<file path="src/rtl/btn_debouncer.sv">
// Push-button conditioner: per channel a two-flop synchronizer, a counter-based
// debounce filter and a rising-edge one-shot. o_btn_level is the debounced level,
// o_btn_pulse is a single-cycle strobe on each debounced press.
module btn_debouncer #(
  parameter int unsigned NB_BTN          = 3,
  parameter int unsigned DEBOUNCE_CYCLES = 1000000,
  parameter int unsigned NB_CNT          = 20
) (
  input  logic              clock,
  input  logic              i_reset,
  input  logic [NB_BTN-1:0] i_btn_raw,
  output logic [NB_BTN-1:0] o_btn_level,
  output logic [NB_BTN-1:0] o_btn_pulse
);

  // Terminal count: the filter flips on the DEBOUNCE_CYCLES-th differing sample.
  localparam logic [NB_CNT-1:0] CNT_LAST = NB_CNT'(DEBOUNCE_CYCLES - 1);

  typedef enum logic {
    STABLE_LOW  = 1'b0,
    STABLE_HIGH = 1'b1
  } state_e;

  logic [NB_BTN-1:0] sync1_q;
  logic [NB_BTN-1:0] sync2_q;

  // Two-flop synchronizer; the only logic that looks at the raw pins.
  always_ff @(posedge clock or negedge i_reset) begin
    if (!i_reset) begin
      sync1_q <= '0;
      sync2_q <= '0;
    end else begin
      sync1_q <= i_btn_raw;
      sync2_q <= sync1_q;
    end
  end

  for (genvar g = 0; g < NB_BTN; g++) begin : g_chan
    state_e            state_q;
    logic [NB_CNT-1:0] cnt_q;
    logic              pulse_q;
    logic              s_c;

    assign s_c = sync2_q[g];

    // Debounce filter: count consecutive samples that disagree with the
    // debounced state, flip on the terminal count, strobe only on 0->1.
    always_ff @(posedge clock or negedge i_reset) begin
      if (!i_reset) begin
        state_q <= STABLE_LOW;
        cnt_q   <= '0;
        pulse_q <= 1'b0;
      end else begin
        pulse_q <= 1'b0;
        case (state_q)
          STABLE_LOW: begin
            if (!s_c) begin
              cnt_q <= '0;
            end else if (cnt_q == CNT_LAST) begin
              state_q <= STABLE_HIGH;
              cnt_q   <= '0;
              pulse_q <= 1'b1;
            end else begin
              cnt_q <= cnt_q + NB_CNT'(1);
            end
          end
          STABLE_HIGH: begin
            if (s_c) begin
              cnt_q <= '0;
            end else if (cnt_q == CNT_LAST) begin
              state_q <= STABLE_LOW;
              cnt_q   <= '0;
            end else begin
              cnt_q <= cnt_q + NB_CNT'(1);
            end
          end
          default: begin
            state_q <= STABLE_LOW;
            cnt_q   <= '0;
          end
        endcase
      end
    end

    assign o_btn_level[g] = (state_q == STABLE_HIGH);
    assign o_btn_pulse[g] = pulse_q;
  end

endmodule

</file>
<file path="config.mk">
export PLATFORM = ihp-sg13g2
export DESIGN_NAME = btn_debouncer
export DESIGN_NICKNAME = d
export VERILOG_FILES = /design/src/rtl/btn_debouncer.sv
export SDC_FILE = /design/constraint.sdc
export NUM_CORES = 1
export LEC_CHECK = 0
export BUFFER_PORTS_ARGS = -buffer_cell sg13g2_buf_1
export CORE_MARGIN = 20
export CORE_UTILIZATION = 45
export CTS_CLUSTER_SIZE = 5
export DETAILED_ROUTE_END_ITERATION = 8
export PLACE_DENSITY = 0.67
export SETUP_SLACK_MARGIN = 0.3
export SLEW_MARGIN = 10
export SYNTH_ARGS = -nofsm -noshare
export SYNTH_HDL_FRONTEND = slang
export SYNTH_SLANG_ARGS = --single-unit
</file>
<file path="constraint.sdc">
create_clock -name clock -period 1.5 [get_ports clock]
set_input_delay 0.15 -clock clock [delete_from_list [all_inputs] [get_ports clock]]
set_output_delay 0.15 -clock clock [all_outputs]
set_load 0.02 [all_outputs]
</file>
* Word-level counts from Yosys, hierarchy flattened *
Index checks and enable logic that the tools add are counted.

word-level totals
  bits in writable memories = 0
  bits of input ports = 5
  bits in latches = 0
  memories = 0
  bits in read-only memories = 0
  output and inout port bits = 6
  bits in registers = 72
  word-level logic and storage cells = 50

operators by class
  eq/ne operators = 3
  div/mod/pow operators = 0
  bitwise operators = 3
  magnitude comparators = 0
  reductions and logical operators = 0
  shift operators = 0
  $mul = 0
  add/subtract/negate cells = 3
  multiplexer cells = 30

operators with widths
  operator                                       number
  2-to-1 mux 20 bit                              9
  one-hot mux 20 bit (2 select lines)            3
  adder 20 x 1 -> 20 bit, second input constant  3
  == test 20 bit, second input constant          3
  2-to-1 mux 1 bit                               15
  one-hot mux 1 bit (2 select lines)             3
  NOT 1 bit                                      3

* Longest topological paths before layout *
Gate-level depths: netlist of the first run.

  word-level depth = 4
  gate-level depth with buffers = 6
  gate-level depth less buffers = 4

* Least setup slack after synthesis of the first run *
No wires, ideal clock.

  kind = reg2reg
  start = reg g_chan[0].cnt_q[0]
  end = reg g_chan[0].state_q
  cell stages (with the launch flop) = 6
  buffers on the path = 1
  slack = 244 ps
  data arrival time = 1134 ps
  required time = 1378 ps
  path through = dfrbpq_1 -> and4_1 -> buf_2 -> nand3_1 -> nor4_2 -> mux2_1

on the way
  cells in the longest elaborated chain, start to end = 4

ends and longest elaborated chain
  what                                        line    RTL
  start: declaration                          40      logic [NB_CNT-1:0] cnt_q;
  start signal: assignment                    64      cnt_q <= cnt_q + NB_CNT'(1);
  start signal: assignment                    74      cnt_q <= cnt_q + NB_CNT'(1);
  == test 20 bit *                            59, 70
  2-to-1 mux 1 bit, on equally long branches  70, 59
  2-to-1 mux 1 bit, on equally long branches  68, 57
  one-hot mux 1 bit (2 select lines) *        55      case (state_q)
  end signal: assignment                      60      state_q <= STABLE_HIGH;
  end signal: assignment                      71      state_q <= STABLE_LOW;
  end signal: assignment                      78      state_q <= STABLE_LOW;
  end: declaration                            39      state_e state_q;

Mark *: on every way between the ends. The rest lies on a longest branch, timed or not.

* Worst setup path in the final report of the first run *
  start = reg g_chan[2].cnt_q[4]
  end = reg g_chan[2].cnt_q[12]

on the way
  cells in the longest elaborated chain, start to end = 4

ends and longest elaborated chain
  what                                                             line
  start: declaration                                               40
  start signal: assignment                                         64
  start signal: assignment                                         74
  adder 20 x 1 -> 20 bit / == test 20 bit (equally long branches)  --
  2-to-1 mux 20 bit *                                              59, 70
  2-to-1 mux 20 bit, on equally long branches                      68, 57
  one-hot mux 20 bit (2 select lines) *                            55

Marks and branches as above.

==> results of run 1 <==
-- per-stage QoR --
stage	std cells	power (uW)
floorplan	360	2691
global placement	385	2736
detailed placement	385	2738
CTS	414	4074
global route	432	4162
finish	432	4045
-- layer usage --
| metal | global-route usage | routed length (um) | vias to the layer above |
|---|---|---|---|
| Metal3 | 0.08026 | 4013 | 38 |
| Metal5 | 0 | 0 | - |
| Metal2 | 0.1281 | 5283 | 1231 |
| Metal4 | 0 | 154 | 0 |
| Metal1 | - | - | 1475 |
-- state kept, by name, summed over array words and instances, names as in the netlist --
register        cells
g_chan.pulse_q      3
g_chan.cnt_q       60
sync2_q             3
g_chan.state_q      3
sync1_q             3
-- report_power, final --
group,switching (uW),internal [uW]
clock,507,818
combinational,48.6,29.5
sequential,17.8,2620
total,573,3470
-- cell type report --
| type | instances | area (sq um) | area share |
|---|---|---|---|
| sequential | 72 | 3545 | 0.4808 |
| multi-input combinational | 252 | 2751 | 0.3730 |
| timing repair buffer | 64 | 538.9 | 0.07308 |
| clock buffer | 17 | 391.9 | 0.05315 |
| inverter | 19 | 103.4 | 0.01403 |
| clock inverter | 8 | 43.55 | 0.005906 |
-- placed cells by master (no fill, tap or decap), drive strengths merged --
master	netlist	final
a21o	4	4
a21oi	14	14
a221oi	8	8
and2	3	3
and3	5	5
and4	11	11
buf	17	78
dfrbpq	72	72
dlygate4sd3	0	3
inv	19	27
mux2	5	5
nand2	17	17
nand2b	6	6
nand3	18	18
nand3b	4	4
nand4	15	15
nor2	40	40
nor2b	2	2
nor3	15	15
nor4	21	21
o21ai	13	13
or2	4	4
or3	7	7
or4	3	3
xnor2	23	23
xor2	14	14
-- logic make-up (layout without fill, tap and decap cells) --
group,Yosys count,count (layout)
flip-flops,72,72
AND/OR/NAND/NOR,171,171
multiplexers,5,5
AO/OA/AOI/OAI,39,39
XOR/XNOR,37,37
buffers and inverters,36,108
-- final timing paths --
kind	start	end	slack (ns)	cells past startpoint
min in group clock	sync1_q[0]	sync2_q[0]	0.20	0
worst max-delay path	g_chan[2].cnt_q[4]	g_chan[2].cnt_q[12]	0.34	6
worst max register to register	g_chan[2].cnt_q[4]	g_chan[2].cnt_q[12]	0.34	6
worst min register to register	sync1_q[0]	sync2_q[0]	0.20	0
worst min-delay path	i_reset	g_chan[0].state_q	0.11	1
max in group asynchronous	i_reset	g_chan[1].state_q	0.95	3
-- critical path: stages (launching register included) --
cell	delay [ns]
dfrbpq_2	0.21
nand4_1	0.17
or4_1	0.29
buf_1	0.10
buf_1	0.06
or3_1	0.13
a21oi_1	0.07
-- timing repair --
item,in CTS,in global routing
endpoints found under the setup margin,5,30
pin swaps,2,12
hold buffers,3,0
resized for setup,1,20
setup buffers,1,18
endpoints found under the hold margin,3,0
==> impl_metrics.py, run 1 <==
metrics = {
    "grt": {
        "grt.overflow.total": 0,
        "grt_pass1_vias": 2695,
        "grt_start_max_net_pins": 17,
        "grt_first_pass_wirelength_mm": 15.34,
        "antenna_found_initial": 0,
        "grt_use_total": 0.05066,
    },
    "floorplanning": {
        "die_h_um": 159.9,
        "core_area_sq_mm": 0.01401,
        "rows": 31,
        "die-area_sq_mm": 0.02556,
        "die_w_um": 159.9,
        "num_tap_cells": 0,
        "io_pins": 11,
        "start_util": 0.4616,
    },
    "cts": {
        "cts_buffers": 17,
        "cts_buffer_depth": 2,
        "clock-root-buffer": "buf_4",
        "cts.clk_slew.worst_paths_ns": 0.03,
        "h-tree-depth": 4,
        "cts.sinks": 72,
        "clk_latency_ns": 0.33,
        "cts_tree": "done",
    },
    "synthesis": {
        "synth_comb_area_leader": "simple AND/OR/NAND/NOR gates",
        "synth_common_cells": "72 x dfrbpq_1, 40 x nor2_1, 23 x xnor2_1",
        "synth_nets": 365,
        "synth-seq-area-share": 0.5456,
        "synth.avg_cell_area_sq_um": 17.96,
        "syn_inst": 360,
        "yosysMostFrequentCell": "dfrbpq_1",
        "synth_top_area_frac": 0.5456,
        "synthXorXnorAreaFrac": 0.08308,
        "synth_cell_types": 27,
        "synth_compound_area_frac": 0.06371,
        "synth_area_sq_mm": 0.006465,
        "synthTopCellsByArea": "dfrbpq_1 55%, xnor2_1 5.2%, nor2_1 4.5%",
        "yosys_warnings": 1,
        "ys_ff_latch": 72,
        "ys.flop_type": "dfrbpq_1",
        "yosys.area.top_type": "dfrbpq_1",
        "synth_mux_area_frac": 0.01403,
        "synth_simple_gate_area_frac": 0.2582,
    },
    "placed_design": {
        "place_ws_ns": 0.2669,
        "placed_area_sq_mm": 0.006662,
        "hpwl_mm": 6.727,
        "numPortBuffers": 10,
        "gp_congestion": 0.4738,
    },
    "worst_setup_path": {
        "critPathMaxFanout": 5,
        "cp-end-kind": "flip-flop",
        "start_kind": "flip-flop",
        "setup.worst_path.class": "flip-flop to flip-flop",
        "cp.required_ns": 1.70,
        "critical_path_arrival_ns": 1.36,
    },
    "detailed_routing": {
        "drc_errors": 0,
        "vias": 2744,
        "ant_nets": 0,
        "first_pass_iters": 4,
        "wire_per_inst_um": 21.88,
        "wirelength_mm": 9.451,
        "drt-initial-drc-count": 154,
        "vias_per_cell": 6.352,
    },
    "cells_and_area": {
        "postLayoutCellArea_sq_mm": 0.007374,
        "insertedDiodeCount": 0,
        "nFillCells": 764,
        "drive_gt1_frac": 0.1065,
        "nets": 431,
        "final_util": 0.5265,
        "synthToLayoutAreaGrowth_pct": 14.06,
    },
    "flow_run": {
        "maxCapViolCount": 0,
    },
    "sta": {
        "maxSlewViolCount": 0,
        "final_hold_viol_count": 0,
        "timing.final.crit_share": 0.7714,
        "fin_crit_ns": 1.157,
        "drv_fanout": 1,
        "fin_setup_tns_ns": 0,
        "max_freq_ghz": 0.8642,
        "rsz0062_at_grt": "true",
        "timing.hold.ws_ns": 0.1123,
        "max_slew_margin": 0.8939,
        "worst_pin_slew_ns": 0.2662,
        "skew_ns": 0.004319,
        "setup_slack_ns": 0.3428,
        "setup_viol": 0,
    },
    "outcome": {
        "violations": "max-fanout violations",
        "run_status": "complete, but fails checks",
    },
    "pwr": {
        "ir_worst_vdd_mv": 7.305,
        "p_leak_uw": 0.4501,
        "powerDensity_mw_per_mm2": 548.6,
    },
    "worst_hold_path": {
        "hp-class": "input port to asynchronous set/reset pin",
    },
}
Power figures use the tool's default switching activity.
==> inputs of run 2 (changes only) <==
--- a/config.mk
+++ b/config.mk
@@ -5,12 +5,13 @@
 export SDC_FILE = /design/constraint.sdc
 export NUM_CORES = 1
 export LEC_CHECK = 0
+export ABC_AREA = 1
 export BUFFER_PORTS_ARGS = -buffer_cell sg13g2_buf_1
 export CORE_MARGIN = 20
 export CORE_UTILIZATION = 45
 export CTS_CLUSTER_SIZE = 5
 export DETAILED_ROUTE_END_ITERATION = 8
-export PLACE_DENSITY = 0.67
+export PLACE_DENSITY = 0.68
 export SETUP_SLACK_MARGIN = 0.3
 export SLEW_MARGIN = 10
 export SYNTH_ARGS = -nofsm -noshare
==> constraint.sdc (replaced) <==
create_clock -name clock -period 1.1 [get_ports clock]
set_input_delay 0.11 -clock clock [delete_from_list [all_inputs] [get_ports clock]]
set_output_delay 0.11 -clock clock [all_outputs]
set_load 0.02 [all_outputs]
==> run 2 against run 1 <==
  * The run ends with max-fanout violations, negative setup slack unresolved
  * Combinational power up 110%
  * Utilization up 14 points
  * Clock power up 43%
  * First-iteration DRC count up 0.65%
  * Power up 40%
  * Design area up 12%
  * Area after synthesis down 11%
  * Wire length up 6.1%
  * Register-to-register slack worse by 0.78 ns
  * Worst hold slack better by 0.087 ns
  * Via count up 4.2%
  * Global-route usage up 0.58 points
  * Critical path type unchanged
  * Largest cell class unchanged
==> impl_metrics.py, run 2 <==
metrics = {
    "synthesis": {
        "synth_common_cells": "72 x dfrbpq_1, 67 x nor2_1, 51 x nor3_1",
        "ys.flop_type": "dfrbpq_1",
        "synth-seq-area-share": 0.6106,
        "yosysMostFrequentCell": "dfrbpq_1",
        "yosys.area.top_type": "dfrbpq_1",
        "synth_top_area_frac": 0.6106,
        "syn_inst": 343,
        "yosys_warnings": 1,
        "synth_nets": 348,
        "synthTopCellsByArea": "dfrbpq_1 61%, nor2_1 8.4%, nor3_1 8.0%",
        "synth.avg_cell_area_sq_um": 16.84,
        "synth_area_sq_mm": 0.005777,
        "ys_ff_latch": 72,
        "synth_cell_types": 20,
    },
    "sta": {
        "timing.final.crit_share": 1.399,
        "fin_crit_ns": 1.539,
        "final_hold_viol_count": 0,
        "worst_pin_slew_ns": 0.2911,
        "maxSlewViolCount": 0,
        "max_slew_margin": 0.8839,
        "rsz0062_at_grt": "true",
        "timing.hold.ws_ns": 0.1989,
        "skew_ns": 0.005562,
        "drv_fanout": 1,
        "setup_slack_ns": -0.4394,
        "setup_viol": 43,
        "max_freq_ghz": 0.6496,
    },
    "worst_setup_path": {
        "rrSetupSlack_ns": -0.44,
        "worstReg2RegEnd": "g_chan[2].cnt_q[18]",
        "worst_path_most_repeated_cell": "buf_1",
        "r2r_start": "g_chan[2].cnt_q[2]",
        "critPathMaxFanout": 3,
        "path_cells": "inv_2 -> nor3_2 -> buf_1 -> buf_1 -> buf_1 -> buf_1 -> buf_1 -> buf_1 -> buf_2 -> nand2_2 -> inv_2 -> nand2_2 -> inv_2 -> nand4_1 -> buf_2 -> nand2_2 -> inv_2 -> o21ai_1 -> nor2b_1",
        "setup.worst_path.class": "flip-flop to flip-flop",
        "start_kind": "flip-flop",
        "cp-end-kind": "flip-flop",
        "worst_path_max_delay_cell": "dfrbpq_2",
        "rr_worst_depth": 19,
        "cp.required_ns": 1.32,
        "critical_path_arrival_ns": 1.76,
        "max_stage_delay_ns": 0.19,
    },
    "floorplanning": {
        "io_pins": 11,
        "die_w_um": 153.3,
        "die-area_sq_mm": 0.02350,
        "start_util": 0.4672,
        "num_tap_cells": 0,
        "core_area_sq_mm": 0.01237,
        "die_h_um": 153.3,
        "rows": 29,
    },
    "cells_and_area": {
        "final_util": 0.6665,
        "insertedDiodeCount": 0,
        "drive_gt1_frac": 0.3736,
        "largest_register_ffs": 60,
        "synthToLayoutAreaGrowth_pct": 42.65,
        "final_common_cell": "buf_1",
        "nets": 538,
        "nFillCells": 577,
        "largest-register": "g_chan.cnt_q",
        "final_cell_mix": "130 x buf_1, 63 x dfrbpq_1, 47 x nor2_1",
        "postLayoutCellArea_sq_mm": 0.008241,
    },
    "pwr": {
        "ir_worst_vdd_mv": 15.57,
        "p_clk_frac": 0.337,
        "p_sw_uw": 816.1,
        "swShare": 0.1445,
        "seqPwrFrac": 0.634,
        "p_leak_uw": 0.3151,
        "combPwrFrac": 0.029,
        "powerDensity_mw_per_mm2": 685.4,
        "p_int_uw": 4832,
    },
    "grt": {
        "grt.overflow.total": 0,
        "grt_use_total": 0.05644,
        "antenna_found_initial": 0,
        "grt_first_pass_wirelength_mm": 15.67,
        "grt_start_max_net_pins": 17,
        "grt_pass1_vias": 2803,
    },
    "cts": {
        "cts_buffers": 17,
        "h-tree-depth": 4,
        "clk_latency_ns": 0.33,
        "cts.sinks": 72,
        "clock-root-buffer": "buf_4",
        "cts_buffer_depth": 2,
        "cts_tree": "done",
        "cts.clk_slew.worst_paths_ns": 0.03,
    },
    "detailed_routing": {
        "vias_per_cell": 5.238,
        "vias": 2860,
        "ant_nets": 0,
        "drc_errors": 0,
        "wire_per_inst_um": 18.37,
        "drt-initial-drc-count": 155,
        "first_pass_iters": 4,
        "wirelength_mm": 10.03,
    },
    "outcome": {
        "violations": "max-fanout violations, negative setup slack",
        "run_status": "complete, but fails checks",
    },
    "placed_design": {
        "placed_area_sq_mm": 0.006659,
        "numPortBuffers": 10,
        "gp_congestion": 0.4830,
        "hpwl_mm": 6.237,
    },
    "worst_hold_path": {
        "hp-class": "input port to asynchronous set/reset pin",
    },
    "flow_run": {
        "maxCapViolCount": 0,
    },
}
==> run 2: cell types whose count changed after synthesis, sizes merged, moves of 9 or more <==
cell   delta
inv      +30
nor4     -15
xor2     -14
nand2    +19
nor2     +30
xnor2    -20
nor3     +44
nand4     -9
o21ai     -9
nand3    -10
a21oi    -14
==> run 2: final cells by class <==
type | instances | area (sq um) | share of cell area
inverters | 49 | 306.6 | 0.03721
clock buffers | 24 | 442.7 | 0.05372
repair buffers | 180 | 1579 | 0.1915
clock inverters | 8 | 43.55 | 0.005284
flip-flops and latches | 72 | 3544 | 0.4300
multi-input cells | 213 | 2326 | 0.2823
==> run 2: kinds of logic (layout without fill, tap and decap cells) <==
| kind of cell | Yosys count | in the layout | share of synthesized area |
|---|---|---|---|
| AOI/OAI and AO/OA | 4 | 4 | 0.006281 |
| xor gates and xnor gates | 3 | 3 | 0.007538 |
| buffers and inverters | 58 | 261 | 0.05747 |
| DFF | 72 | 72 | 0.6106 |
| and+or+nand+nor | 206 | 206 | 0.3182 |
==> run 2: power groups by stage <==
stage / clock [uW] / sequential, uW / combinational [uW]
after floorplan: 0 / 3620 / 38.2
after global placement: 0 / 3620 / 130
after detailed placement: 0 / 3620 / 133
after CTS: 1950 / 3580 / 149
after global routing: 2040 / 3580 / 180
final: 1900 / 3580 / 163
==> run 2: stage by stage <==
step / std cells / setup slack (ns) / total power (uW) / TNS, ns
floorplan: 343 / -0.4450 / 3654 / -6.766
global placement: 445 / -0.3996 / 3745 / -6.691
detailed placement: 445 / -0.4273 / 3749 / -8.030
CTS: 517 / -0.4116 / 5674 / -9.415
global route: 546 / -0.5999 / 5799 / -17.09
finish: 546 / -0.4394 / 5648 / -12.31
==> run 2: per-layer routing <==
layer   GRT usage  up-vias  routed length, um
Metal1          -     1557                  -
Metal2     0.1476     1253               6039
Metal3    0.08563       50               3715
Metal4          0        0                276
Metal5          0        -                  0
==> run 2: worst max-delay path by stage <==
stage                       startpoint                  end  cells past startpoint
floorplan           g_chan[0].cnt_q[0]  g_chan[0].cnt_q[19]                     11
global placement    g_chan[1].cnt_q[1]  g_chan[1].cnt_q[19]                     14
detailed placement  g_chan[2].cnt_q[2]  g_chan[2].cnt_q[17]                     12
CTS                 g_chan[0].cnt_q[0]  g_chan[0].cnt_q[19]                     11
global route        g_chan[1].cnt_q[1]  g_chan[1].cnt_q[19]                     15
finish              g_chan[2].cnt_q[2]  g_chan[2].cnt_q[18]                     19
==> run 2: worst max-delay path: cells and delay by family (launching register included) <==
family	cells	cell delay (ns)
simple gates	6	0.41
compound gates	1	0.04
buf+inv	12	0.80
flops	1	0.19
==> run 2: repair_timing <==
action | CTS | global route
setup endpoints to repair | 61 | 65
setup buffers | 37 | 29
hold buffers | 3 | 0
pin swaps | 24 | 22
resized for setup | 66 | 70
gates cloned | 0 | 0
endpoints found under the hold margin | 3 | 0
==> inputs of run 3 (changes only) <==
--- a/config.mk
+++ b/config.mk
@@ -7,12 +7,12 @@
 export LEC_CHECK = 0
 export ABC_AREA = 1
 export BUFFER_PORTS_ARGS = -buffer_cell sg13g2_buf_1
-export CORE_MARGIN = 20
 export CORE_UTILIZATION = 45
 export CTS_CLUSTER_SIZE = 5
 export DETAILED_ROUTE_END_ITERATION = 8
 export PLACE_DENSITY = 0.68
 export SETUP_SLACK_MARGIN = 0.3
+export SKIP_CTS_REPAIR_TIMING = 1
 export SLEW_MARGIN = 10
 export SYNTH_ARGS = -nofsm -noshare
 export SYNTH_HDL_FRONTEND = slang
==> run 3 against run 2 <==
  * Worst setup slack better by 0.0042 ns
  * Power down 0.30%
  * Clock-buffer cell count unchanged
  * The flow still finishes with violations (max-fanout violations, negative setup slack)
  * Critical path depth down 7
  * Die area down 6.4%
  * Design area down 4.0%
  * Via count down 8.3%
  * Utilization down 2.7 points
  * Highest routed layer unchanged
  * Sequential power about the same
==> impl_metrics.py, run 3 (synthesis results as in run 2) <==
metrics = {
    "outcome": {
        "run_status": "complete, but fails checks",
        "violations": "max-fanout violations, negative setup slack",
    },
    "worst_setup_path": {
        "rr_worst_depth": 12,
        "worstReg2RegEnd": "g_chan[2].cnt_q[19]",
        "cp_num_buf_inv": 1,
        "r2r_start": "g_chan[2].cnt_q[0]",
        "setup.worst_path.class": "flip-flop to flip-flop",
        "critPathTopFamily": "simple AND/OR/NAND/NOR gates",
        "worst_path_max_delay_cell": "dfrbpq_2",
        "path_cells": "nand2_2 -> nor3_2 -> nand4_1 -> nor3_2 -> nand3_1 -> nor3_2 -> nand3_1 -> buf_1 -> nor3_2 -> nand2_2 -> nand2b_2 -> nor2b_2",
        "critPathMaxFanout": 4,
        "rrSetupSlack_ns": -0.44,
        "cp-end-kind": "flip-flop",
        "max_stage_delay_ns": 0.19,
        "cp.required_ns": 1.31,
        "worst_path_most_repeated_cell": "nor3_2",
        "critical_path_arrival_ns": 1.75,
        "start_kind": "flip-flop",
    },
    "cells_and_area": {
        "largest-register": "g_chan.cnt_q",
        "synthToLayoutAreaGrowth_pct": 36.97,
        "final_util": 0.6399,
        "final_cell_mix": "100 x buf_1, 64 x dfrbpq_1, 47 x nor2_1",
        "final_common_cell": "buf_1",
        "largest_register_ffs": 60,
        "insertedDiodeCount": 0,
        "drive_gt1_frac": 0.3633,
        "nets": 504,
    },
    "detailed_routing": {
        "vias_per_cell": 5.123,
        "drt-initial-drc-count": 135,
        "ant_nets": 0,
        "dr_wl_metal4_um": 78,
        "wire_per_inst_um": 17.88,
        "first_pass_iters": 4,
        "wirelength_mm": 9.155,
        "wl_metal3_mm": 3.446,
        "drt-metal2-wl_mm": 5.629,
        "vias": 2623,
        "drc_errors": 0,
    },
    "grt": {
        "grt_first_pass_wirelength_mm": 14.52,
        "grt_pass1_vias": 2657,
        "grt_start_max_net_pins": 17,
        "antenna_found_initial": 0,
        "grt_use_total": 0.05767,
        "grt.overflow.total": 0,
    },
    "floorplanning": {
        "io_pins": 11,
        "start_util": 0.4672,
        "die_h_um": 148.3,
        "core_area_sq_mm": 0.01237,
        "rows": 29,
        "die_w_um": 148.3,
        "num_tap_cells": 0,
        "die-area_sq_mm": 0.02199,
    },
    "placed_design": {
        "hpwl_mm": 6.295,
        "gp_congestion": 0.4771,
        "numPortBuffers": 10,
    },
    "sta": {
        "timing.final.crit_share": 1.396,
        "max_freq_ghz": 0.6514,
        "timing.hold.ws_ns": 0.05304,
        "worst_pin_slew_ns": 0.2229,
        "rsz0062_at_grt": "true",
        "maxSlewViolCount": 0,
        "fin_crit_ns": 1.535,
        "skew_ns": 0.005478,
        "drv_fanout": 1,
        "setup_slack_ns": -0.4352,
        "final_hold_viol_count": 0,
        "setup_viol": 38,
        "max_slew_margin": 0.9111,
    },
    "cts": {
        "cts_buffers": 17,
        "clk_latency_ns": 0.33,
        "cts_tree": "done",
        "cts.sinks": 72,
        "cts.clk_slew.worst_paths_ns": 0.03,
        "clock-root-buffer": "buf_4",
        "cts_buffer_depth": 2,
        "h-tree-depth": 4,
    },
    "pwr": {
        "ir_worst_vdd_mv": 11.97,
        "powerDensity_mw_per_mm2": 711.7,
        "p_leak_uw": 0.3320,
    },
    "flow_run": {
        "maxCapViolCount": 0,
    },
    "worst_hold_path": {
        "hp-class": "input port to asynchronous set/reset pin",
    },
}
==> run 3: layout make-up <==
cell class | count | area (sq um)
Clock buffer | 24 | 442.7
Clock inverter | 8 | 43.55
Fill cell | 608 | 4453
Inverter | 49 | 324.8
Multi-Input combinational cell | 213 | 2255
Sequential cell | 72 | 3542
Timing Repair Buffer | 146 | 1305
==> run 3: metal layers <==
layer | part of all wire | GRT usage
Metal3 | 0.38 | 0.08421
Metal5 | 0 | 0
Metal4 | 0.0085 | 0
Metal2 | 0.61 | 0.1547
==> run 3: stage by stage <==
step	setup TNS (ns)	std cells	setup slack, ns	instance area (sq um)	power [uW]
5_1_grt	-12.59	512	-0.5719	7913	5797
2_1_floorplan	-6.766	343	-0.4450	5830	3654
4_1_cts	-7.633	480	-0.4490	7096	5639
3_5_place_dp	-7.001	448	-0.4346	6610	3734
3_3_place_gp	-6.077	448	-0.3605	6610	3730
6_report	-8.089	512	-0.4352	7913	5631
==> run 3: worst register-to-register path, stage by stage (launching register included) <==
cell,delay (ns)
dfrbpq_2,0.19
nand2_2,0.06
nor3_2,0.09
nand4_1,0.16
nor3_2,0.11
nand3_1,0.13
nor3_2,0.10
nand3_1,0.13
buf_1,0.10
nor3_2,0.15
nand2_2,0.09
nand2b_2,0.03
nor2b_2,0.09
==> run 3: worst max path at each step <==
stage / slack (ns) / cells after the start / end / from
2_1_floorplan: -0.44 / 11 / g_chan[0].cnt_q[19] / g_chan[0].cnt_q[0]
3_3_place_gp: -0.36 / 14 / g_chan[1].cnt_q[19] / g_chan[1].cnt_q[1]
3_5_place_dp: -0.43 / 12 / g_chan[2].cnt_q[17] / g_chan[2].cnt_q[2]
4_1_cts: -0.45 / 12 / g_chan[2].cnt_q[17] / g_chan[2].cnt_q[2]
5_1_grt: -0.57 / 12 / g_chan[2].cnt_q[19] / g_chan[2].cnt_q[0]
6_report: -0.44 / 12 / g_chan[2].cnt_q[19] / g_chan[2].cnt_q[0]
==> run 3: where the power goes <==
group / total, uW / switching (uW) / internal (uW)
Sequential: 3580 / 10.3 / 3570
Combinational: 144 / 86.9 / 57.0
Clock: 1910 / 718 / 1190
